[src/rtl/monitor_pkg.sv]
// Shared definitions for the result checker: operation codes, checker states
// and the width of the compared result field.
package tb_pkg;

  localparam int OP_ADD = 0;
  localparam int OP_MUL = 1;

  typedef enum logic [1:0] {
    ST_IDLE,
    ST_WARMUP,
    ST_RUN,
    ST_HALTED
  } state_t;

  // Number of low result bits that carry information for a given operation.
  function automatic int res_width(input int width, input int op);
    return (op == OP_MUL) ? 2 * width : width + 1;
  endfunction

endpackage

[src/rtl/monitor_if.sv]
// Control, operand/result and statistics bundle between a stimulus source and
// the monitor.
interface monitor_if #(
  parameter int WIDTH = 32,
  parameter int CNT_W = 32
);

  logic                 i_enable;
  logic                 i_halt_on_err;
  logic                 i_clear;
  logic [WIDTH-1:0]     i_mon_a;
  logic [WIDTH-1:0]     i_mon_b;
  logic [2*WIDTH-1:0]   i_dut_res;
  logic [CNT_W-1:0]     o_test_count;
  logic [CNT_W-1:0]     o_err_count;
  logic                 o_fail_valid;
  logic [WIDTH-1:0]     o_fail_a;
  logic [WIDTH-1:0]     o_fail_b;
  logic [2*WIDTH-1:0]   o_fail_exp;
  logic [2*WIDTH-1:0]   o_fail_res;
  logic                 o_running;
  logic                 o_halted;

  modport master (
    output i_enable, i_halt_on_err, i_clear, i_mon_a, i_mon_b, i_dut_res,
    input  o_test_count, o_err_count, o_fail_valid, o_fail_a, o_fail_b,
           o_fail_exp, o_fail_res, o_running, o_halted
  );

  modport slave (
    input  i_enable, i_halt_on_err, i_clear, i_mon_a, i_mon_b, i_dut_res,
    output o_test_count, o_err_count, o_fail_valid, o_fail_a, o_fail_b,
           o_fail_exp, o_fail_res, o_running, o_halted
  );

endinterface

[src/rtl/monitor_ref_model.sv]
// Combinational expected-result model: zero-extended sum or full product of
// the two operands, always presented on 2*WIDTH bits.
module monitor_ref_model
  import tb_pkg::*;
#(
  parameter int WIDTH = 32,
  parameter int OP    = OP_ADD
) (
  input  logic [WIDTH-1:0]   a,
  input  logic [WIDTH-1:0]   b,
  output logic [2*WIDTH-1:0] exp_res
);

  generate
    if (OP == OP_MUL) begin : g_mul
      assign exp_res = {{WIDTH{1'b0}}, a} * {{WIDTH{1'b0}}, b};
    end else begin : g_add
      assign exp_res = {{(WIDTH-1){1'b0}}, ({1'b0, a} + {1'b0, b})};
    end
  endgenerate

endmodule

[src/rtl/monitor.sv]
// Result checker: compares DUT results against the reference model after a
// warm-up window, keeps saturating statistics and captures the first failure.
module monitor
  import tb_pkg::*;
#(
  parameter int WIDTH  = 32,
  parameter int OP     = OP_ADD,
  parameter int WARMUP = 3,
  parameter int CNT_W  = 32
) (
  input  logic     clk_dut,
  input  logic     reset,
  monitor_if.slave bus
);

  localparam int RES_W = res_width(WIDTH, OP);
  localparam logic [2*WIDTH-1:0] ONE = {{(2*WIDTH-1){1'b0}}, 1'b1};
  // Shifting out the whole word leaves 0, so the subtraction yields all-ones.
  localparam logic [2*WIDTH-1:0] RES_MASK = (ONE << RES_W) - ONE;
  localparam int WC_W = (WARMUP > 1) ? $clog2(WARMUP) : 1;

  function automatic logic [CNT_W-1:0] sat_inc(input logic [CNT_W-1:0] c);
    return (&c) ? c : c + CNT_W'(1);
  endfunction

  state_t             state_q, state_d;
  logic [WC_W-1:0]    wcnt_q, wcnt_d;
  logic [2*WIDTH-1:0] exp_c;

  logic               vld_p1, mis_p1;
  logic [WIDTH-1:0]   a_p1, b_p1;
  logic [2*WIDTH-1:0] exp_p1, res_p1;

  logic [CNT_W-1:0]   test_q, err_q;
  logic               fail_vld_q;
  logic [WIDTH-1:0]   fail_a_q, fail_b_q;
  logic [2*WIDTH-1:0] fail_exp_q, fail_res_q;

  monitor_ref_model #(.WIDTH(WIDTH), .OP(OP)) u_ref (
    .a       (bus.i_mon_a),
    .b       (bus.i_mon_b),
    .exp_res (exp_c)
  );

  always_comb begin
    state_d = state_q;
    wcnt_d  = wcnt_q;
    case (state_q)
      ST_IDLE: begin
        if (bus.i_enable) begin
          if (WARMUP == 0) begin
            state_d = ST_RUN;
          end else begin
            state_d = ST_WARMUP;
            wcnt_d  = WC_W'(WARMUP - 1);
          end
        end
      end
      ST_WARMUP: begin
        if (!bus.i_enable)     state_d = ST_IDLE;
        else if (wcnt_q == '0) state_d = ST_RUN;
        else                   wcnt_d  = wcnt_q - WC_W'(1);
      end
      ST_RUN: begin
        if (!bus.i_enable)                                   state_d = ST_IDLE;
        else if (bus.i_halt_on_err && vld_p1 && mis_p1)      state_d = ST_HALTED;
      end
      ST_HALTED: begin
        if (!bus.i_enable) state_d = ST_IDLE;
      end
      default: state_d = ST_IDLE;
    endcase
  end

  always_ff @(posedge clk_dut) begin
    if (reset) begin
      state_q <= ST_IDLE;
      wcnt_q  <= '0;
    end else begin
      state_q <= state_d;
      wcnt_q  <= wcnt_d;
    end
  end

  // Stage 1: latch operands, expected, actual and mismatch flag
  always_ff @(posedge clk_dut) begin
    if (reset) begin
      vld_p1 <= 1'b0;
      mis_p1 <= 1'b0;
      a_p1   <= '0;
      b_p1   <= '0;
      exp_p1 <= '0;
      res_p1 <= '0;
    end else begin
      vld_p1 <= (state_q == ST_RUN) && (state_d == ST_RUN);
      mis_p1 <= (exp_c & RES_MASK) != (bus.i_dut_res & RES_MASK);
      a_p1   <= bus.i_mon_a;
      b_p1   <= bus.i_mon_b;
      exp_p1 <= exp_c & RES_MASK;
      res_p1 <= bus.i_dut_res & RES_MASK;
    end
  end

  // Stage 2: retire stage 1 into statistics and first-fail capture
  always_ff @(posedge clk_dut) begin
    if (reset || bus.i_clear) begin
      test_q     <= '0;
      err_q      <= '0;
      fail_vld_q <= 1'b0;
      fail_a_q   <= '0;
      fail_b_q   <= '0;
      fail_exp_q <= '0;
      fail_res_q <= '0;
    end else if (vld_p1) begin
      test_q <= sat_inc(test_q);
      if (mis_p1) begin
        err_q <= sat_inc(err_q);
        if (!fail_vld_q) begin
          fail_vld_q <= 1'b1;
          fail_a_q   <= a_p1;
          fail_b_q   <= b_p1;
          fail_exp_q <= exp_p1;
          fail_res_q <= res_p1;
        end
      end
    end
  end

  assign bus.o_test_count = test_q;
  assign bus.o_err_count  = err_q;
  assign bus.o_fail_valid = fail_vld_q;
  assign bus.o_fail_a     = fail_a_q;
  assign bus.o_fail_b     = fail_b_q;
  assign bus.o_fail_exp   = fail_exp_q;
  assign bus.o_fail_res   = fail_res_q;
  assign bus.o_running    = (state_q == ST_RUN);
  assign bus.o_halted     = (state_q == ST_HALTED);

endmodule
[src/flat_wrapper.sv]
// flat-port wrapper written by rule: the top's interface ports become plain ports
module monitor_flat import tb_pkg::*;
#(
  parameter int WIDTH  = 32,
  parameter int OP     = OP_ADD,
  parameter int WARMUP = 3,
  parameter int CNT_W  = 32
)
  (clk_dut, reset, bus_i_enable, bus_i_halt_on_err, bus_i_clear, bus_i_mon_a, bus_i_mon_b, bus_i_dut_res, bus_o_test_count, bus_o_err_count, bus_o_fail_valid, bus_o_fail_a, bus_o_fail_b, bus_o_fail_exp, bus_o_fail_res, bus_o_running, bus_o_halted);
  monitor_if #(.WIDTH(WIDTH), .CNT_W(CNT_W)) bus_i ();
  input  logic clk_dut;
  input  logic reset;
  input wire logic [$bits(bus_i.i_enable)-1:0] bus_i_enable;
  input wire logic [$bits(bus_i.i_halt_on_err)-1:0] bus_i_halt_on_err;
  input wire logic [$bits(bus_i.i_clear)-1:0] bus_i_clear;
  input wire logic [$bits(bus_i.i_mon_a)-1:0] bus_i_mon_a;
  input wire logic [$bits(bus_i.i_mon_b)-1:0] bus_i_mon_b;
  input wire logic [$bits(bus_i.i_dut_res)-1:0] bus_i_dut_res;
  output wire logic [$bits(bus_i.o_test_count)-1:0] bus_o_test_count;
  output wire logic [$bits(bus_i.o_err_count)-1:0] bus_o_err_count;
  output wire logic [$bits(bus_i.o_fail_valid)-1:0] bus_o_fail_valid;
  output wire logic [$bits(bus_i.o_fail_a)-1:0] bus_o_fail_a;
  output wire logic [$bits(bus_i.o_fail_b)-1:0] bus_o_fail_b;
  output wire logic [$bits(bus_i.o_fail_exp)-1:0] bus_o_fail_exp;
  output wire logic [$bits(bus_i.o_fail_res)-1:0] bus_o_fail_res;
  output wire logic [$bits(bus_i.o_running)-1:0] bus_o_running;
  output wire logic [$bits(bus_i.o_halted)-1:0] bus_o_halted;
  assign bus_i.i_enable = bus_i_enable;
  assign bus_i.i_halt_on_err = bus_i_halt_on_err;
  assign bus_i.i_clear = bus_i_clear;
  assign bus_i.i_mon_a = bus_i_mon_a;
  assign bus_i.i_mon_b = bus_i_mon_b;
  assign bus_i.i_dut_res = bus_i_dut_res;
  assign bus_o_test_count = bus_i.o_test_count;
  assign bus_o_err_count = bus_i.o_err_count;
  assign bus_o_fail_valid = bus_i.o_fail_valid;
  assign bus_o_fail_a = bus_i.o_fail_a;
  assign bus_o_fail_b = bus_i.o_fail_b;
  assign bus_o_fail_exp = bus_i.o_fail_exp;
  assign bus_o_fail_res = bus_i.o_fail_res;
  assign bus_o_running = bus_i.o_running;
  assign bus_o_halted = bus_i.o_halted;
  monitor #(.WIDTH(WIDTH), .OP(OP), .WARMUP(WARMUP), .CNT_W(CNT_W)) u_core (.clk_dut(clk_dut), .reset(reset), .bus(bus_i));
endmodule
[config.mk]
export PLATFORM = ihp-sg13g2
export DESIGN_NAME = monitor_flat
export DESIGN_NICKNAME = d
export VERILOG_FILES = /design/src/rtl/monitor_pkg.sv /design/src/rtl/monitor_if.sv /design/src/rtl/monitor_ref_model.sv /design/src/rtl/monitor.sv /design/src/flat_wrapper.sv
export SDC_FILE = /design/constraint.sdc
export NUM_CORES = 1
export LEC_CHECK = 0
export BUFFER_PORTS_ARGS = -buffer_cell sg13g2_buf_2
export CAP_MARGIN = 10
export CORE_ASPECT_RATIO = 1.4
export CORE_MARGIN = 24
export CORE_UTILIZATION = 30
export CTS_CLUSTER_SIZE = 5
export DETAILED_ROUTE_END_ITERATION = 6
export PLACE_DENSITY_LB_ADDON = 0.2
export SLEW_MARGIN = 20
export SYNTH_ARGS = -nofsm -noshare
export SYNTH_HDL_FRONTEND = slang
export SYNTH_HIERARCHICAL = 1
export SYNTH_SLANG_ARGS = --single-unit
[constraint.sdc]
create_clock -name clk_dut -period 2.8 [get_ports clk_dut]
set_input_delay 0.28 -clock clk_dut [delete_from_list [all_inputs] [get_ports clk_dut]]
set_output_delay 0.28 -clock clk_dut [all_outputs]
set_load 0.01 [all_outputs]
# --- Word level (Yosys, flattened, before mapping) ---
# Index checks and enable logic that the tools add are counted.
word_totals:
  wordCells: 57
  out_inout_bits: 259
  regBits: 455
  input_bits: 133
op_classes:
  n_eq_ne: 8
  n_addsub: 4
  reduce_logical: 14
  bitwise: 3
  mux: 11
ops:
  columns: ["op", "n"]
  rows:
  - ["adder 32 x 1 -> 32 bit, second input constant", 2]
  - ["AND reduction 32 bit", 2]
  - ["adder 32 x 32 -> 33 bit", 1]
  - ["inequality test 33 bit", 1]
  - ["2-to-1 mux 2 bit", 9]
  - ["case mux 2 bit (4 select lines)", 1]
  - ["== test 2 bit, second input constant", 3]
  - ["inequality test 2 bit, second input constant", 3]
  - ["AND reduction 3 bit", 2]
  - ["logical NOT 2 bit", 2]
  - ["case mux 2 bit (2 select lines)", 1]
  - ["AND reduction 2 bit", 2]
  - ["AND reduction 4 bit", 1]
  - ["logical AND 1 bit", 3]
  - ["inverter 1 bit", 3]
  - ["== test 2 x 1 -> 1 bit, second input constant", 1]
  - ["nonzero test 2 bit", 1]
  - ["subtractor 2 x 1 -> 2 bit, second input constant", 1]
  - ["logical OR 1 bit", 1]

# --- Logic depth before layout (Yosys ltp) ---
# Gate-level depths: netlist (run 1).
depth:
  ltp_word: 7
  ltp_mapped: 18

# --- Hierarchy ---
# The synthesis (run 1) kept the hierarchy.
modules_own_cells:
  columns: ["mod", "n_inst", "cells_each", "area_each_um2"]
  rows:
  - ["monitor", 1, 1398, 25751.7]
  - ["monitor_ref_model", 1, 279, 2850.2]

# --- Worst setup path before layout (run 1) ---
# OpenSTA, ideal clock, no wires.
synth_timing:
  kind: "input to register"
  start: "in bus_i_mon_a[3]"
  end: "reg u_core.mis_p1"
  path_stages: 17
  setup_ps: 125
  arrival_time_ps: 2460
  slack_ps: 214
  path_cell_list: "xnor2_1 nor4_1 a221oi_1 and4_1 or4_1 nand3_1 a21o_2 o21ai_1 nand3_1 a21oi_2 o21ai_1 xnor2_1 xor2_1 nor4_1 nand4_1 nor4_1 a21oi_1"
synth_via:
  elab_chain_len: 2
synth_rtl:
  columns: ["item", "line", "text"]
  rows:
  - ["from (decl)", "flat_wrapper.sv:16", "input wire logic [$bits(bus_i.i_mon_a)-1:0] bus_i_mon_a;"]
  - ["adder 32 x 32 -> 33 bit", "monitor_ref_model.sv:18", "assign exp_res = {{(WIDTH-1){1'b0}}, ({1'b0, a} + {1'b0, b})};"]
  - ["net u_core.exp_c[25]", "monitor.sv:28", "logic [2*WIDTH-1:0] exp_c;"]
  - ["inequality test 33 bit", "monitor.sv:96", "mis_p1 <= (exp_c & RES_MASK) != (bus.i_dut_res & RES_MASK);"]
  - ["to (signal assigned)", "monitor.sv:96", null]
  - ["to (decl)", "monitor.sv:30", "logic vld_p1, mis_p1;"]
# The timed path passes the listed nets, and every way through them passes these cells.
# A chain may end at the register's enable or synchronous reset.

# --- Final worst setup path (run 1) ---
layout_timing:
  start: "in bus_i_mon_a[1]"
  end: "reg u_core.mis_p1"
# Same word-level chain as after synthesis.

==> impl_metrics.ini, run 1 <==
[route]
metal2_length_um = 35570
drt_first_iter_violations = 452
drcViolationCount = 0
drt-pass1-iter-count = 4
routed-wl-metal4_um = 735
detail-route-antenna-nets = 0
total_vias_in_the_final_route = 12575
finalWirelength_um = 73100
routedWlPerCell_um = 29.81
drt-vias-per-instance = 5.128
metal3_wl_um = 36800

[timing]
drv_slew = 0
clock_skew_ns = 0.009099
fin_crit_sh_pct = 98.83
clock.fmax_mhz = 361.4
max_slew_margin_pct = 80.91
finalCriticalPeriod_ns = 2.767
pins_over_their_fanout_limit = 1
worstMarginPinSlew_ns = 0.4786
fin_setup_tns_ns = 0
timing.final.hold_violations = 0
grt_setup_unrepaired = true
setup_viol = 0

[outcome]
failing_checks = fanout limit
outcome = finished, violations left

[synthesis]
ys.warnings.count = 5
post_synth_instance_area_sq_um = 28370
syn_avg_cell_area_sq_um = 17.25
synthesis.instances = 1645

[final_layout]
design.final.nets = 2572
diodes = 0
finalNonFillerCells = 2452
area_delta_synth_final_pct = 36.04
final_layout_size_suffix_gt1_share_pct = 17.21

[placement]
globalplace.congestion = 0.5830
dp_hpwl_um = 60540
dp_cells = 2352
port-buffer-count = 298

[floorplanning]
die_h_um = 411.9
die_x_um = 307.9
design.die.area_sq_um = 126800
top_level_ports = 392
fp.coreArea_sq_um = 93250
num_tap_cells = 0
site_row_count = 95
start_util_pct = 30.42

[global_route]
antenna_found_initial = 0
vias_in_the_first_global_route = 13282
globalRouteOverflowTotal = 0
groute.usage.overall_pct = 7.429
largest_net_degree_at_the_start_of_global_routing = 17
grt_first_pass_wirelength_um = 104400

[clock_network]
clock_sink_count = 331
cts-htree-levels = 4
cts.clk_slew.worst_paths_ns = 0.02
clk_root_buffer_cell = sg13g2_buf_16
post_cts_hold_buffer_count = 0
cts_tree = done
worst_skew_pair.late_latency_ns = 0.33
clock_path_buffers = 3
tritoncts.num_buffers = 84

[power_and_ir_drop]
vdd_drop_max_uv = 7456
power.leakage_nw = 3643
power.density_nw_per_um2 = 368.3

[job]
maxCapViolCount = 0

[hold_path]
hold_path_depth = 2
hold_path.class = input port to flop

[worst_setup_path]
ws_path_type = input port to flop
setup.worst_path.end_class = flop
worst-endpoint-arrival_ns = 2.96
crit_path_start_kind = input port
cp_max_fo = 4
r2r.worst_path.cells = 7
worst_ep_required_time_ns = 3.00
==> timing repair <==
item / in CTS / in global routing
resized for setup: 1 / 8
setup buffers: 1 / 0
endpoints found under the setup margin: 1 / 1
pin swaps: 1 / 14
==> worst max-delay path, cell delays in order <==
cell and delay, ns:
sg13g2_buf_8 0.06, sg13g2_a22oi_1 0.12, sg13g2_buf_8 0.11, sg13g2_o21ai_1 0.12
sg13g2_a221oi_1 0.18, sg13g2_buf_2 0.13, sg13g2_and4_1 0.18, sg13g2_or4_1 0.15
sg13g2_nand3_1 0.12, sg13g2_buf_4 0.11, sg13g2_a21o_2 0.14, sg13g2_o21ai_1 0.14
sg13g2_nand3_1 0.12, sg13g2_a21oi_2 0.10, sg13g2_o21ai_1 0.08, sg13g2_xnor2_1 0.16
sg13g2_xor2_1 0.14, sg13g2_nor4_2 0.11, sg13g2_nand4_1 0.18, sg13g2_nor4_2 0.15
sg13g2_a21oi_1 0.08
==> power breakdown <==
group | total (W) | switching, W | internal (W)
sequential | 0.00659 | 0.0000255 | 0.00656
combinational | 0.000715 | 0.000419 | 0.000295
clock | 0.00691 | 0.00187 | 0.00504
total | 0.0142 | 0.00232 | 0.0119
==> metrics by stage <==
stage                     total power, W  setup WS, ns  instance area, sq um  util, %  hold slack [ns]
after floorplan                 0.007046        0.2142                 31210        -           0.2632
after global placement          0.007323       -0.4379                 34040    36.50           0.2669
final                            0.01421       0.03270                 38600    41.39           0.1187
after CTS                        0.01428      0.009565                 38480    41.27          0.06123
after detailed placement        0.007329       -0.4279                 34040    36.50           0.2698
after global routing             0.01459       -0.1483                 38600    41.39          0.05972
==> state kept, by name, indices dropped and copies added (netlist names) <==
register,count
u_core/bus.o_test_count,32
u_core/bus.o_fail_res,33
u_core/bus.o_fail_valid,1
u_core/res_p1,33
u_core/bus.o_fail_b,32
u_core/bus.o_fail_a,32
u_core/a_p1,32
u_core/state_q,2
u_core/mis_p1,1
u_core/bus.o_fail_exp,33
u_core/vld_p1,1
u_core/wcnt_q,2
u_core/exp_p1,33
u_core/bus.o_err_count,32
u_core/b_p1,32
==> per-layer routing <==
metal | vias to the layer above | global-route usage, % | part of all wire (%)
Metal2 | 5574 | 16.26 | 49
Metal1 | 6888 | - | -
Metal3 | 113 | 13.53 | 50
Metal4 | 0 | 0.1191 | 1.0
Metal5 | - | 0 | 0
==> placed cells by master, fill, tap and decap left out, types with 20 or more instances in the layout <==
cell,n
sg13g2_dfrbpq_1,331
sg13g2_buf_1,162
sg13g2_nand4_1,24
sg13g2_buf_2,299
sg13g2_tielo,62
sg13g2_buf_16,98
sg13g2_nor3_1,37
sg13g2_nor2_1,70
sg13g2_tiehi,331
sg13g2_nand2_1,303
sg13g2_a21oi_1,184
sg13g2_mux2_1,20
sg13g2_xnor2_1,53
sg13g2_inv_1,43
sg13g2_xor2_1,51
sg13g2_nor2b_1,136
sg13g2_and2_1,32
sg13g2_o21ai_1,48
sg13g2_nand3_1,27
==> final timing paths <==
| kind | startpoint | end | slack (ns) |
|---|---|---|---|
| worst max register to register | u_core/bus.o_test_count[14] | u_core/bus.o_test_count[14] | 1.01 |
| worst max-delay path | bus_i_mon_a[1] | u_core/mis_p1 | 0.03 |
| worst min register to register | u_core/exp_p1[3] | u_core/bus.o_fail_exp[3] | 0.27 |
| worst min-delay path | bus_i_mon_a[1] | u_core/a_p1[1] | 0.12 |
==> cell type report <==
cell class	count	area, sq um
Fill cell	5745	54660
Sequential cell	331	16220
Multi-Input combinational cell	1116	10740
Clock buffer	98	4424
Timing Repair Buffer	471	4128
Tie cell	393	2852
Inverter	42	228.6
Clock inverter	1	5.443
Power figures use the tool's default switching activity.
==> inputs of run 2 (changes only) <==
--- a/config.mk
+++ b/config.mk
@@ -13,8 +13,10 @@
 export CTS_CLUSTER_SIZE = 5
 export DETAILED_ROUTE_END_ITERATION = 6
 export PLACE_DENSITY_LB_ADDON = 0.2
+export RECOVER_POWER = 100
 export SLEW_MARGIN = 20
 export SYNTH_ARGS = -nofsm -noshare
 export SYNTH_HDL_FRONTEND = slang
 export SYNTH_HIERARCHICAL = 1
 export SYNTH_SLANG_ARGS = --single-unit
+export TNS_END_PERCENT = 1
==> run 2 against run 1 <==
Net effect:
- utilization fell by 0.39 points
- highest routed layer unchanged
- the flow still finishes with violations (fanout limit)
- final area fell by 0.95%
- via count rose by 0.15%
- cell count did not move
==> impl_metrics.ini, run 2 (synthesized netlist as in run 1, its figures left out) <==
[outcome]
outcome = finished, violations left
failing_checks = fanout limit

[timing]
holdWs_ns = 0.1193
finalCriticalPeriod_ns = 2.772
clock.fmax_mhz = 360.7
grt_setup_unrepaired = true
worstMarginPinSlew_ns = 0.5259
clock_skew_ns = 0.009228
drv_slew = 0
max_slew_margin_pct = 79.03
pins_over_their_fanout_limit = 1
fin_crit_sh_pct = 99.01
timing.final.hold_violations = 0
setup_viol = 0

[global_route]
largest_net_degree_at_the_start_of_global_routing = 17
vias_in_the_first_global_route = 13282
groute.usage.overall_pct = 7.429
grt_first_pass_wirelength_um = 104400
antenna_found_initial = 0
globalRouteOverflowTotal = 0

[final_layout]
final_cell_mix = sg13g2_buf_1, sg13g2_dfrbpq_1, sg13g2_tiehi, sg13g2_nand2_1, sg13g2_a21oi_1
area_delta_synth_final_pct = 34.75
final_layout_size_suffix_gt1_share_pct = 8.972
diodes = 0
design.final.nets = 2572
mostFrequentLayoutCell = sg13g2_buf_1

[power_and_ir_drop]
power.density_nw_per_um2 = 371.9
net_switching_component_of_the_power_w = 0.002323
power.leakage_nw = 3635
netSwitchingFraction_pct = 16.34
clockPowerShare_pct = 48.7
combinationalPowerShare_pct = 5.0
vdd_drop_max_uv = 9071
power_w = 0.01422
internal_power_w = 0.01189
p_seq_share_pct = 46.3

[worst_setup_path]
worst-endpoint-arrival_ns = 2.97
cp_cell_sequence = buf_8 > a22oi_1 > buf_8 > o21ai_1 > a221oi_1 > buf_2 > and4_1 > or4_1 > nand3_1 > buf_4 > a21o_2 > o21ai_1 > nand3_1 > a21oi_2 > o21ai_1 > xnor2_1 > xor2_1 > nor4_2 > nand4_1 > nor4_2 > a21oi_1
cp_max_fo = 4
crit_path_start_kind = input port
ws_path_type = input port to flop
slowest_stage = sg13g2_a221oi_1
worst_ep_required_time_ns = 3.00
setup.worst_path.end_class = flop
setup.reg_to_reg.worst_slack_ns = 0.98
cpMostUsedCell = sg13g2_o21ai_1
critical_path.max_stage_delay_ns = 0.18

[clock_network]
cts-htree-levels = 4
tritoncts.num_buffers = 84
clk_root_buffer_cell = sg13g2_buf_16
clock_path_buffers = 3
clock_sink_count = 331
cts.clk_slew.worst_paths_ns = 0.02
worst_skew_pair.late_latency_ns = 0.33
post_cts_hold_buffer_count = 0
cts_tree = done

[floorplanning]
site_row_count = 95
fp.coreArea_sq_um = 93250
num_tap_cells = 0
design.die.area_sq_um = 126800
die_x_um = 307.9
start_util_pct = 30.42
die_h_um = 411.9
top_level_ports = 392

[route]
metal2_length_um = 35220
drt_first_iter_violations = 475
drcViolationCount = 0
drt-vias-per-instance = 5.136
detail-route-antenna-nets = 0
routedWlPerCell_um = 29.75
metal3_wl_um = 36800
routed-wl-metal4_um = 937
total_vias_in_the_final_route = 12594
finalWirelength_um = 72960
drt-pass1-iter-count = 4

[placement]
dp_hpwl_um = 60540
port-buffer-count = 298
globalplace.congestion = 0.5830

[hold_path]
hold_path.class = input port to flop

[job]
maxCapViolCount = 0
-- run 2: cell count changes in the layout (fill, tap and decap cells not counted) --
cell            before  now
sg13g2_buf_1       162  363
sg13g2_nand2_1     303  304
sg13g2_nand2_2       1    0
sg13g2_buf_2       299   98
-- run 2: cell type report --
cell class | count | area [sq um]
timing repair buffer | 471 | 3763
fill | 5842 | 55020
tie | 393 | 2852
sequential | 331 | 16220
inverter | 42 | 228.6
clock buffer | 98 | 4424
multi-input combinational | 1116 | 10740
clock inverter | 1 | 5.443
-- run 2: final timing paths --
kind / start / to / cells after the start
min: bus_i_mon_a[1] / u_core/a_p1[1] / 2
min reg2reg: u_core/exp_p1[3] / u_core/bus.o_fail_exp[3] / 2
max: bus_i_mon_a[1] / u_core/mis_p1 / 21
max reg2reg: u_core/bus.o_err_count[16] / u_core/bus.o_err_count[28] / 5
-- run 2: critical path: cells and delay by family --
family	cells	cell delay (ns)
AO/OA/AOI/OAI	8	0.96
XOR/XNOR	2	0.30
buffers and inverters	4	0.41
AND/OR/NAND/NOR	7	1.02
-- run 2: routing by layer --
metal / part of all wire [%] / vias to the layer above / global-route usage [%]
Metal5: 0 / - / 0
Metal4: 1.3 / 0 / 0.1191
Metal3: 50 / 138 / 13.53
Metal2: 48 / 5565 / 16.26
Metal1: - / 6891 / -
-- run 2: power groups by stage --
stage	sequential (W)	combinational, W	clock, W
after floorplan	0.00662	0.000426	0
after CTS	0.00659	0.000702	0.00699
final	0.00659	0.000714	0.00692
after detailed placement	0.00663	0.000698	0
after global routing	0.00659	0.000794	0.00720
after global placement	0.00663	0.000692	0
-- run 2: stage by stage --
stage	setup TNS (ns)	util (%)	setup WS, ns	cell area (sq um)	cells
5_1_grt	-0.1483	40.99	-0.1483	38230	2452
6_report	0	40.99	0.02772	38230	2452
4_1_cts	0	41.27	0.009565	38480	2452
2_1_floorplan	0	-	0.2142	31210	2036
3_3_place_gp	-0.4396	36.50	-0.4379	34040	2352
3_5_place_dp	-0.4327	36.50	-0.4279	34040	2352
-- run 2: repair_timing --
| item | CTS | global route |
|---|---|---|
| setup buffers | 1 | 0 |
| resized for setup | 1 | 8 |
| pin swaps | 1 | 14 |
| setup endpoints to repair | 1 | 1 |
==> inputs of run 3 (changes only) <==
==> constraint.sdc (replaced) <==
create_clock -name clk_dut -period 2.8 [get_ports clk_dut]
set_input_delay 0.14 -clock clk_dut [delete_from_list [all_inputs] [get_ports clk_dut]]
set_output_delay 0.14 -clock clk_dut [all_outputs]
set_load 0.01 [all_outputs]
==> run 3 against run 2 <==
Net effect:
- sequential share of layout area shrank 1.3 points
- count of clock-buffer cells in the layout is the same
- clock skew shrank 0.0018 ns
- final area grew 3.2%
- the run still ends with fanout limit unresolved
- first-iteration DRC count shrank 3.2%
- largest power group unchanged
==> impl_metrics.ini, run 3 (synthesized netlist as in run 1, its figures left out) <==
[outcome]
outcome = finished, violations left
failing_checks = fanout limit

[global_route]
antenna_found_initial = 0
vias_in_the_first_global_route = 13689
groute.usage.overall_pct = 7.465
globalRouteOverflowTotal = 0
grt_first_pass_wirelength_um = 105400
largest_net_degree_at_the_start_of_global_routing = 17

[final_layout]
finalCoreUtilization_pct = 42.31
final_layout_size_suffix_gt1_share_pct = 8.086
final.fill_count = 5779
design.final.nets = 2643
area_delta_synth_final_pct = 39.07
mostFrequentLayoutCell = sg13g2_buf_1
final_cell_mix = sg13g2_buf_1, sg13g2_dfrbpq_1, sg13g2_tiehi, sg13g2_nand2_1, sg13g2_a21oi_1
diodes = 0

[timing]
pins_over_their_fanout_limit = 1
fin_crit_sh_pct = 95.42
holdWs_ns = 0.05134
finalCriticalPeriod_ns = 2.672
drv_slew = 0
setup_viol = 0
timing.final.hold_violations = 0
max_slew_margin_pct = 69.74
worstMarginPinSlew_ns = 0.7586
clock_skew_ns = 0.007450
fin_setup_tns_ns = 0
setup_ws_ns = 0.1282
clock.fmax_mhz = 374.3

[power_and_ir_drop]
power.leakage_nw = 3586
power.density_nw_per_um2 = 362.8
power_w = 0.01432
vdd_drop_max_uv = 6017

[route]
drt-pass1-iter-count = 5
routedWlPerCell_um = 29.11
drt_first_iter_violations = 460
metal3_wl_um = 36880
routed-wl-metal4_um = 1023
metal2_length_um = 35560
finalWirelength_um = 73460
drt-vias-per-instance = 5.096
detail-route-antenna-nets = 0
total_vias_in_the_final_route = 12858
drcViolationCount = 0

[hold_path]
hold_path.class = input port to flop

[worst_setup_path]
setup.worst_path.end_class = flop
crit_path_start_kind = input port
worst_ep_required_time_ns = 3.00
worst-endpoint-arrival_ns = 2.87
ws_path_type = input port to flop
setup.reg_to_reg.worst_slack_ns = 0.79
cpMostUsedCell = sg13g2_a221oi_1
cp_cell_sequence = dlygate4sd3_1 > buf_4 > inv_1 > a21o_1 > a221oi_1 > buf_2 > o21ai_1 > or4_1 > and3_2 > a221oi_1 > a221oi_1 > buf_1 > nor3_1 > buf_1 > a21oi_1 > xnor2_1 > xnor2_1 > nand4_1 > nor4_2 > a21oi_1
slowest_stage = sg13g2_dlygate4sd3_1
cp_max_fo = 5
critical_path.max_stage_delay_ns = 0.35

[placement]
port-buffer-count = 298
globalplace.congestion = 0.5841
dp_hpwl_um = 59670
dp_slack_ns = -0.1614

[floorplanning]
design.die.area_sq_um = 126800
site_row_count = 95
die_h_um = 411.9
fp.coreArea_sq_um = 93250
die_x_um = 307.9
start_util_pct = 30.42
num_tap_cells = 0
top_level_ports = 392

[clock_network]
clock_path_buffers = 3
clock_sink_count = 331
clk_root_buffer_cell = sg13g2_buf_16
cts_tree = done
tritoncts.num_buffers = 84
worst_skew_pair.late_latency_ns = 0.32
cts-htree-levels = 4
cts.clk_slew.worst_paths_ns = 0.02

[job]
maxCapViolCount = 0
## run 3: changes by cell type in the layout (fill, tap and decap cells not counted), sizes merged
cell,before,now
dlygate4sd3,0,86
buf,569,548
dlygate4sd2,0,6
## run 3: timing repair
item	4_1_cts	5_1_grt
setup endpoints to repair	0	1
setup buffers	0	10
hold buffers	92	0
endpoints found under the hold margin	94	0
gates resized for setup	0	21
## run 3: area by class of cell
cell class / instances / area, sq um / share of cell area (%)
flip-flops and latches: 331 / 16220 / 41.10
clock inverters: 1 / 5.443 / 0.01380
repair buffers: 542 / 5002 / 12.68
inverters: 42 / 228.6 / 0.5794
multi-input cells: 1116 / 10730 / 27.19
tie cells: 393 / 2852 / 7.229
clock buffers: 98 / 4424 / 11.21
## run 3: critical path: cells and delay by family
family / cells / cell delay, ns
buffers and inverters: 6 / 0.84
AO/OA/AOI/OAI: 7 / 0.81
AND/OR/NAND/NOR: 5 / 0.79
XOR/XNOR: 2 / 0.29
## run 3: final timing paths
kind	from	endpoint	cells after the start
setup / recovery	bus_i_mon_a[11]	u_core/mis_p1	20
setup reg to reg	u_core/bus.o_err_count[16]	u_core/bus.o_err_count[7]	5
hold reg to reg	u_core/res_p1[1]	u_core/bus.o_fail_res[1]	2
hold / removal	bus_i_mon_b[26]	u_core/b_p1[26]	2
## run 3: stage by stage
stage	std cells	instance area (sq um)
finish	2523	39450
global route	2523	39450
CTS	2517	39760
detailed placement	2326	33830
global placement	2326	33830
floorplan	2036	31210
## run 3: layer usage
| layer | GRT usage (%) | part of all wire, % |
|---|---|---|
| Metal5 | 0 | 0 |
| Metal4 | 0.1654 | 1.4 |
| Metal2 | 16.44 | 48 |
| Metal3 | 13.47 | 50 |
## run 3: where the power goes
group          internal, W  total (W)  switching (W)
registers          0.00656    0.00659      0.0000250
clock network      0.00504    0.00694        0.00190
logic             0.000347   0.000786       0.000439
